===== config.mk =====
export PLATFORM = ihp-sg13g2
export DESIGN_NAME = hol_round_judge
export DESIGN_NICKNAME = d
export VERILOG_FILES = /design/src/rtl/hol_round_judge_pkg.sv /design/src/rtl/hol_round_judge_lfsr.sv /design/src/rtl/hol_round_judge.sv
export SDC_FILE = /design/constraint.sdc
export NUM_CORES = 1
export LEC_CHECK = 0
export BUFFER_PORTS_ARGS = -buffer_cell sg13g2_buf_2
export CAP_MARGIN = 30
export CORE_MARGIN = 20
export CORE_UTILIZATION = 65
export CTS_BUF_LIST = sg13g2_buf_4 sg13g2_buf_8
export DETAILED_ROUTE_END_ITERATION = 6
export PLACE_DENSITY = 0.88
export SETUP_SLACK_MARGIN = 0.15
export SYNTH_ARGS = -nofsm -noshare
export SYNTH_HDL_FRONTEND = slang
export SYNTH_HIERARCHICAL = 1
export SYNTH_SLANG_ARGS = --single-unit

===== constraint.sdc =====
create_clock -name clk_100 -period 2.53 [get_ports clk_100]
set_input_delay 0.506 -clock clk_100 [delete_from_list [all_inputs] [get_ports clk_100]]
set_output_delay 0.506 -clock clk_100 [all_outputs]
set_load 0.1 [all_outputs]

===== src/rtl/hol_round_judge_pkg.sv =====
// Shared definitions for the high-or-low round judge: default codes, FSM state
// encoding and the LFSR / 0..99 mapping helpers used by the number generator.
package hol_round_judge_pkg;

    // Default block configuration
    localparam logic [2:0]  GAME_ID_HOL    = 3'b010;
    localparam logic [3:0]  KEY_HIGH_CODE  = 4'hA;
    localparam logic [3:0]  KEY_LOW_CODE   = 4'hB;
    localparam logic [6:0]  PREV_INIT_DEF  = 7'd50;
    localparam logic [7:0]  LFSR_SEED_DEF  = 8'hA5;
    localparam int unsigned POINT_HOLD_DEF = 50;

    // Round state; encodings match the display/scoring side's view of the game
    typedef enum logic [1:0] {
        StIdle     = 2'd0,
        StShow     = 2'd1,
        StJudge    = 2'd2,
        StFeedback = 2'd3
    } state_e;

    // One step of the 8-bit Fibonacci LFSR, taps 8,6,5,4 (1-based)
    function automatic logic [7:0] lfsr_next(input logic [7:0] s);
        return {s[6:0], s[7] ^ s[5] ^ s[4] ^ s[3]};
    endfunction

    // Fold a 7-bit raw value into 0..99 and step past the excluded value
    function automatic logic [6:0] map_0_99(input logic [6:0] raw, input logic [6:0] excl);
        logic [6:0] c;
        c = (raw >= 7'd100) ? raw - 7'd28 : raw;
        if (c == excl) begin
            c = (c == 7'd99) ? 7'd0 : c + 7'd1;
        end
        return c;
    endfunction

endpackage


===== src/rtl/hol_round_judge_lfsr.sv =====
// Random number source for the high-or-low game: a free-running 8-bit LFSR
// whose low seven bits are folded into 0..99, never equal to 'exclude'.
module hol_round_judge_lfsr
    import hol_round_judge_pkg::*;
#(
    parameter logic [7:0] LFSR_SEED = LFSR_SEED_DEF
) (
    input  logic       clk_100,
    input  logic       rst_n,
    input  logic [6:0] exclude,
    output logic [6:0] val
);

    logic [7:0] r_lfsr;

    // LFSR advances every cycle; an all-zero state (only reachable by upset) reloads the seed
    always_ff @(posedge clk_100 or negedge rst_n) begin
        if (!rst_n) begin
            r_lfsr <= LFSR_SEED;
        end else if (r_lfsr == 8'h00) begin
            r_lfsr <= LFSR_SEED;
        end else begin
            r_lfsr <= lfsr_next(r_lfsr);
        end
    end

    assign val = map_0_99(r_lfsr[6:0], exclude);

endmodule


===== src/rtl/hol_round_judge.sv =====
// High-or-low round judge: shows a number, latches the HIGH/LOW answer on a
// key press edge, judges it against the previous number and emits an
// active-low point strobe for POINT_HOLD cycles on a correct answer.
module hol_round_judge
    import hol_round_judge_pkg::*;
#(
    parameter logic [7:0]  LFSR_SEED  = LFSR_SEED_DEF,
    parameter logic [6:0]  PREV_INIT  = PREV_INIT_DEF,
    parameter logic [3:0]  KEY_HIGH   = KEY_HIGH_CODE,
    parameter logic [3:0]  KEY_LOW    = KEY_LOW_CODE,
    parameter int unsigned POINT_HOLD = POINT_HOLD_DEF,
    parameter logic [2:0]  GAME_ID    = GAME_ID_HOL
) (
    input  logic       clk_100,
    input  logic       rst_n,
    input  logic [2:0] game_en,
    input  logic [3:0] key,
    input  logic       pressed,
    output logic [6:0] rand_out,
    output logic       point_out
);

    localparam int unsigned CNT_W = (POINT_HOLD > 1) ? $clog2(POINT_HOLD) : 1;
    localparam logic [CNT_W-1:0] HOLD_INIT = CNT_W'(POINT_HOLD - 1);

    state_e           r_state;
    logic [6:0]       r_rand;
    logic [6:0]       r_prev;
    logic             r_point_n;
    logic             r_press_d;
    logic             r_ans_high;
    logic [CNT_W-1:0] r_cnt;

    logic       w_game_on;
    logic       w_press_evt;
    logic       w_key_answer;
    logic       w_correct;
    logic [6:0] w_exclude;
    logic [6:0] w_new_val;

    assign w_game_on    = (game_en == GAME_ID);
    assign w_press_evt  = pressed & ~r_press_d;
    assign w_key_answer = (key == KEY_HIGH) || (key == KEY_LOW);
    assign w_correct    = r_ans_high ? (r_rand > r_prev) : (r_rand < r_prev);

    // A fresh game is judged against PREV_INIT, so the first number must avoid it;
    // afterwards each new number must avoid the one it replaces.
    assign w_exclude = (r_state == StIdle) ? PREV_INIT : r_rand;

    hol_round_judge_lfsr #(
        .LFSR_SEED (LFSR_SEED)
    ) u_lfsr (
        .clk_100 (clk_100),
        .rst_n   (rst_n),
        .exclude (w_exclude),
        .val     (w_new_val)
    );

    // Delayed copy of 'pressed' so a held key yields a single press event
    always_ff @(posedge clk_100 or negedge rst_n) begin
        if (!rst_n) begin
            r_press_d <= 1'b0;
        end else begin
            r_press_d <= pressed;
        end
    end

    // Round FSM with registered number, reference value and point strobe
    always_ff @(posedge clk_100 or negedge rst_n) begin
        if (!rst_n) begin
            r_state    <= StIdle;
            r_rand     <= 7'd0;
            r_prev     <= PREV_INIT;
            r_point_n  <= 1'b1;
            r_ans_high <= 1'b0;
            r_cnt      <= '0;
        end else if (!w_game_on) begin
            // Leaving the game abandons any pulse but keeps the shown number
            r_state   <= StIdle;
            r_point_n <= 1'b1;
            r_cnt     <= '0;
        end else begin
            case (r_state)
                StIdle: begin
                    r_rand    <= w_new_val;
                    r_prev    <= PREV_INIT;
                    r_point_n <= 1'b1;
                    r_state   <= StShow;
                end
                StShow: begin
                    if (w_press_evt && w_key_answer) begin
                        r_ans_high <= (key == KEY_HIGH);
                        r_state    <= StJudge;
                    end
                end
                StJudge: begin
                    r_prev <= r_rand;
                    r_rand <= w_new_val;
                    if (w_correct) begin
                        r_cnt     <= HOLD_INIT;
                        r_point_n <= 1'b0;
                        r_state   <= StFeedback;
                    end else begin
                        r_state <= StShow;
                    end
                end
                StFeedback: begin
                    if (r_cnt == '0) begin
                        r_point_n <= 1'b1;
                        r_state   <= StShow;
                    end else begin
                        r_cnt <= r_cnt - 1'b1;
                    end
                end
                default: begin
                    r_state <= StIdle;
                end
            endcase
        end
    end

    assign rand_out  = r_rand;
    assign point_out = r_point_n;

endmodule

==> impl_metrics.py, run 1 <==
metrics = {
    "finish": {
        "antenna_cells": 0,
        "area_growth_pct": 7.26,
        "drive_gt1_share_pct": 13.6,
        "final_cell_area_sq_mm": 0.00408,
        "layout_common_cells": "33 x dfrbpq_1, 25 x nor2_1, 23 x inv_1, 23 x o21ai_1",
        "nNetsFinal": 284,
        "postLayoutCoreUtil_pct": 74.8,
        "layout.cells.most_common": "dfrbpq_1",
    },
    "global_routing": {
        "grt_pass1_vias": 1698,
        "grt.overflow.total": 0,
        "grt_pass1_wl_um": 10200,
        "grt.total_usage_pct": 6.66,
        "antenna_found_initial": 0,
        "grt_max_degree": 9,
    },
    "power_and_ir_drop": {
        "p_leak_nw": 108,
        "vdd_ir_drop_max_v": 0.00299,
        "power.density_mw_per_mm2": 289,
        "power_mw": 1.18,
    },
    "floorplan": {
        "die_area_sq_mm": 0.0136,
        "pin_count": 18,
        "tap_cells": 0,
        "coreArea_sq_mm": 0.00545,
        "start_util_pct": 69.8,
        "die_w_um": 116,
        "die_y_um": 116,
        "rows": 19,
    },
    "routing": {
        "wl_metal3_um": 2450,
        "wl_per_cell_um": 22.5,
        "viasPerCell": 6.31,
        "drt_iter0_markers": 117,
        "first_pass_iters": 4,
        "ant_nets": 0,
        "dr_wl_metal4_um": 196,
        "wirelength_metal2_um": 3620,
        "wl_um": 6270,
        "drc_errors": 0,
        "highest_layer": "Metal4",
        "num_vias": 1760,
    },
    "sta": {
        "period_needed_ns": 1.92,
        "maxSlewHeadroom_pct": 86.4,
        "drv_fanout": 0,
        "hold_viol": 0,
        "rsz0062_at_grt": "no",
        "finalSetupViolCount": 0,
        "fmax_ghz": 0.521,
        "final.setup_skew_ns": 0.00764,
        "worst_pin_slew_ns": 0.341,
        "post-route-period-util_pct": 75.8,
        "final_max_slew_viol_count": 0,
        "setup_tns_ns": 0,
    },
    "clock_network": {
        "cts_resized": 0,
        "htreeDepth": 3,
        "cts_buffers": 9,
        "postCtsSetupBuffers": 0,
        "cts_hold_buf": 0,
        "cts_tree": "done",
        "clock_path_buffers": 2,
        "numClockSinks": 33,
        "clk_pin_slew_ns": 0.04,
        "cts_root_buf": "buf_4",
        "clock_latency_ns": 0.23,
    },
    "setup_path": {
        "crit_family": "simple AND/OR/NAND/NOR gates",
        "worst_ep_arrival_time_ns": 2.02,
        "cp-start-kind": "register",
        "crit_type": "reg2reg",
        "cpPeakStageDelay_ns": 0.25,
        "path_max_fanout": 8,
        "crit_chain": "nor2_1, or2_1, xnor2_1, or3_1, a21oi_1, nand4_1, buf_1, nor2_1, a21oi_1, a221oi_1, mux2_1",
        "crit_slowest_cell": "nand4_1",
        "crit_buf_inv": 1,
        "cp.required_ns": 2.63,
        "end_kind": "register",
    },
    "yosys": {
        "yosysSeqAreaShare_pct": 42.6,
        "synth_seq_cells": 33,
        "yosysUniqueCellTypes": 35,
        "synthCells": 243,
        "syn_area_per_cell_sq_um": 15.6,
        "synth_nets": 253,
        "yosys_warnings": 4,
        "synth_area_sq_mm": 0.00380,
    },
    "status": {
        "status": "complete, no violations",
    },
    "job": {
        "cap_violations": 0,
    },
    "hold_path": {
        "min_path_type": "reg2reg",
    },
    "placed_design": {
        "finalWeightedCongestion": 0.506,
        "hpwlAfterDp_um": 4850,
        "portBuffers": 17,
        "dpl_cell_area_sq_mm": 0.00391,
    },
}
logic make-up after synthesis:
group,share of synthesized area [%]
AOI/OAI and AO/OA,15.1
xor gates and xnor gates,6.88
buffers and inverters,6.02
DFF,42.6
muxes,5.83
and+or+nand+nor,23.6
per-layer routing:
layer	up-vias	global-route usage, %
Metal5	-	0
Metal4	0	0
Metal3	42	9.11
Metal2	781	18.8
Metal1	937	-
Yosys cell counts:
| library cell | n | area share, % |
|---|---|---|
| or4_1 | 3 | 1.1 |
| dfrbpq_1 | 33 | 43 |
| or3_1 | 3 | 1.0 |
| a221oi_1 | 8 | 3.1 |
| a21o_1 | 5 | 1.7 |
| o21ai_1 | 23 | 5.5 |
| a22oi_1 | 2 | 0.57 |
| or2_1 | 4 | 0.96 |
| nand2b_1 | 5 | 1.2 |
| xor2_1 | 6 | 2.3 |
| nor3_1 | 9 | 2.1 |
| a21oi_1 | 15 | 3.6 |
| xnor2_1 | 12 | 4.6 |
| nor2b_2 | 2 | 0.67 |
| nor3_2 | 1 | 0.43 |
| nor2_1 | 25 | 4.8 |
| nand4_1 | 3 | 0.86 |
| mux2_1 | 10 | 4.8 |
| nand2_1 | 17 | 3.2 |
| nand2_2 | 2 | 0.57 |
| nand3b_1 | 1 | 0.33 |
| inv_1 | 16 | 2.3 |
| buf_4 | 2 | 0.76 |
| buf_1 | 1 | 0.19 |
| nor2b_1 | 7 | 1.7 |
| nand3_1 | 10 | 2.4 |
| nor4_1 | 1 | 0.29 |
| and2_1 | 4 | 0.96 |
| buf_2 | 3 | 0.72 |
| inv_2 | 1 | 0.19 |
| nor4_2 | 1 | 0.57 |
| buf_8 | 3 | 1.9 |
| a21oi_2 | 2 | 0.76 |
| nand2b_2 | 1 | 0.38 |
| mux2_2 | 2 | 1.1 |
final cells by class:
cell class	count	area, sq um
multi-input combinational	184	1950
clock inverter	7	38.1
inverter	17	94.3
sequential	33	1620
fill	247	1370
clock buffer	9	131
timing repair buffer	29	241
power by group:
group          switching, mW  internal [mW]
combinational          0.114         0.0505
sequential            0.0257          0.717
clock                  0.132          0.138
registers in the layout, summed over array words and instances (netlist names):
| name | flops |
|---|---|
| r_prev | 7 |
| r_cnt | 6 |
| r_ans_high | 1 |
| r_state | 2 |
| r_press_d | 1 |
| u_lfsr/r_lfsr | 8 |
| rand_out | 7 |
| point_out | 1 |
worst register-to-register path, delay by kind of cell (launching register included):
family / cells / stage delay, ns
muxes: 1 / 0.13
DFF: 1 / 0.22
and+or+nand+nor: 5 / 0.90
buffers and inverters: 1 / 0.18
AOI/OAI and AO/OA: 3 / 0.29
xor gates and xnor gates: 1 / 0.08
metrics by stage:
step / setup slack (ns) / hold WS (ns) / instances
floorplan: 0.771 / 0.249 / 243
global placement: 0.745 / 0.290 / 263
detailed placement: 0.653 / 0.290 / 263
CTS: 0.641 / 0.305 / 279
global route: 0.430 / 0.318 / 279
finish: 0.612 / 0.296 / 279
final timing paths:
| kind | slack (ns) | cells after the start | from | end |
|---|---|---|---|---|
| max | 0.61 | 11 | r_state[1] | rand_out[6] |
| min | 0.30 | 0 | u_lfsr/r_lfsr[3] | u_lfsr/r_lfsr[4] |
| max reg2reg | 0.61 | 11 | r_state[1] | rand_out[6] |
| min reg2reg | 0.30 | 0 | u_lfsr/r_lfsr[3] | u_lfsr/r_lfsr[4] |
| max in group asynchronous | 1.47 | 3 | rst_n | r_prev[1] |
| min in group asynchronous | 0.53 | 1 | rst_n | u_lfsr/r_lfsr[2] |
Note: power is estimated with default switching activity, not from simulation.
==> inputs of run 2 (changes only) <==
Settings changed: CORE_UTILIZATION 65 to 55, PLACE_DENSITY 0.88 to 0.79.
Clock period 2.53 ns to 1.6 ns, I/O delays scaled along.
==> impl_metrics.py, run 2 (synthesized netlist as in run 1, its figures left out) <==
metrics = {
    "status": {
        "status": "finished, violations left",
        "violations": "negative setup slack",
    },
    "global_routing": {
        "grt_pass1_wl_um": 11300,
        "antenna_found_initial": 0,
        "grt.total_usage_pct": 6.49,
        "grt_max_degree": 9,
        "grt.overflow.total": 0,
        "grt_pass1_vias": 1867,
    },
    "finish": {
        "layout_common_cells": "30 x buf_1, 24 x buf_2, 23 x inv_1, 23 x o21ai_1, 23 x dfrbpq_1",
        "area_growth_pct": 14.9,
        "largest_register": "u_lfsr/r_lfsr",
        "fillCellCount": 322,
        "seq_area_sq_mm": 0.00163,
        "layout.cells.most_common": "buf_1",
        "antenna_cells": 0,
        "multiInputGateArea_sq_mm": 0.00201,
        "drive_gt1_share_pct": 22.6,
        "nNetsFinal": 310,
        "largest_reg_flops": 8,
        "stdcell_count": 305,
    },
    "routing": {
        "wl_um": 6970,
        "viasPerCell": 6.40,
        "dr_wl_metal4_um": 426,
        "num_vias": 1951,
        "wirelength_metal2_um": 3730,
        "wl_metal3_um": 2810,
        "ant_nets": 0,
        "drc_errors": 0,
        "wl_per_cell_um": 22.8,
        "drt_iter0_markers": 116,
        "first_pass_iters": 4,
    },
    "placed_design": {
        "portBuffers": 17,
        "dp.cells": 273,
        "hpwlAfterDp_um": 5020,
        "place_ws_ns": 0.0322,
        "finalWeightedCongestion": 0.488,
    },
    "clock_network": {
        "cts_buffers": 9,
        "clk_pin_slew_ns": 0.04,
        "cts_root_buf": "buf_4",
        "clock_latency_ns": 0.22,
        "cts_hold_buf": 0,
        "cts_tree": "done",
        "htreeDepth": 3,
        "clock_path_buffers": 2,
        "numClockSinks": 33,
    },
    "floorplan": {
        "tap_cells": 0,
        "pin_count": 18,
        "die_y_um": 123,
        "die_w_um": 123,
        "die_area_sq_mm": 0.0152,
        "rows": 21,
        "start_util_pct": 58.0,
        "coreArea_sq_mm": 0.00655,
    },
    "setup_path": {
        "path_max_fanout": 7,
        "cp-start-kind": "register",
        "end_kind": "register",
        "cp.required_ns": 1.71,
        "worst_ep_arrival_time_ns": 1.81,
        "crit_type": "reg2reg",
    },
    "sta": {
        "fmax_ghz": 0.585,
        "post-route-period-util_pct": 107,
        "maxSlewHeadroom_pct": 91.0,
        "setup_tns_ns": -0.319,
        "hold_viol": 0,
        "hold_slack_ns": 0.200,
        "setup_slack_ns": -0.108,
        "drv_fanout": 0,
        "final_max_slew_viol_count": 0,
        "period_needed_ns": 1.71,
        "finalSetupViolCount": 6,
        "final.setup_skew_ns": 0.00431,
        "worst_pin_slew_ns": 0.226,
        "rsz0062_at_grt": "yes",
    },
    "hold_path": {
        "min_path_type": "in2reg",
    },
    "power_and_ir_drop": {
        "power.density_mw_per_mm2": 433,
        "vdd_ir_drop_max_v": 0.00569,
        "p_leak_nw": 161,
    },
    "job": {
        "cap_violations": 0,
    },
}
-- run 2: cell types whose count changed in the layout (fill, tap and decap cells not counted), sizes merged --
cell,before,now
buf,38,64
-- run 2: timing repair --
action,in CTS,in global routing
pin swaps,6,12
setup buffers,10,6
endpoints found under the hold margin,0,0
gates resized for setup,7,14
endpoints found under the setup margin,5,13
-- run 2: layout make-up --
class | instances | share of cell area (%)
multi-input combinational | 184 | 46.0
clock buffer | 9 | 2.99
clock inverter | 7 | 0.872
inverter | 17 | 2.16
sequential | 33 | 37.4
timing repair buffer | 55 | 10.5
-- run 2: worst max-delay path: stages, from the launching register on --
cell,delay (ns)
dfrbpq_1,0.20
nor2_2,0.07
buf_1,0.09
nor2b_1,0.08
xor2_1,0.12
nand3_1,0.12
a21oi_1,0.11
nand4_1,0.11
buf_2,0.13
buf_1,0.08
o21ai_1,0.14
buf_1,0.11
a22oi_1,0.09
mux2_1,0.13
-- run 2: through the flow --
step	total power [mW]	util (%)	instance area, sq um
6_report	1.89	66.6	4370
5_1_grt	1.95	66.6	4370
4_1_cts	1.88	65.1	4270
3_5_place_dp	1.47	61.1	4000
3_3_place_gp	1.46	61.1	4000
2_1_floorplan	1.39	-	3840
-- run 2: per-layer routing --
layer | vias to the layer above | track usage, % | part of all wire, %
Metal4 | 2 | 0.0615 | 6.1
Metal5 | - | 0 | 0.029
Metal3 | 82 | 9.51 | 40
Metal2 | 878 | 17.4 | 53
Metal1 | 989 | - | -
-- run 2: report_power, final --
group | switching (mW) | internal, mW | total (mW)
Sequential | 0.0340 | 1.14 | 1.18
Clock | 0.198 | 0.219 | 0.417
Combinational | 0.196 | 0.101 | 0.297
-- run 2: worst paths after layout --
check	cells after the start	slack, ns	startpoint	to
worst max register to register	13	-0.11	r_state[1]	rand_out[3]
min in group asynchronous	1	0.34	rst_n	r_prev[5]
max in group asynchronous	3	0.90	rst_n	u_lfsr/r_lfsr[6]
worst max-delay path	13	-0.11	r_state[1]	rand_out[3]
worst min register to register	0	0.26	u_lfsr/r_lfsr[3]	u_lfsr/r_lfsr[4]
worst min-delay path	1	0.20	pressed	r_press_d
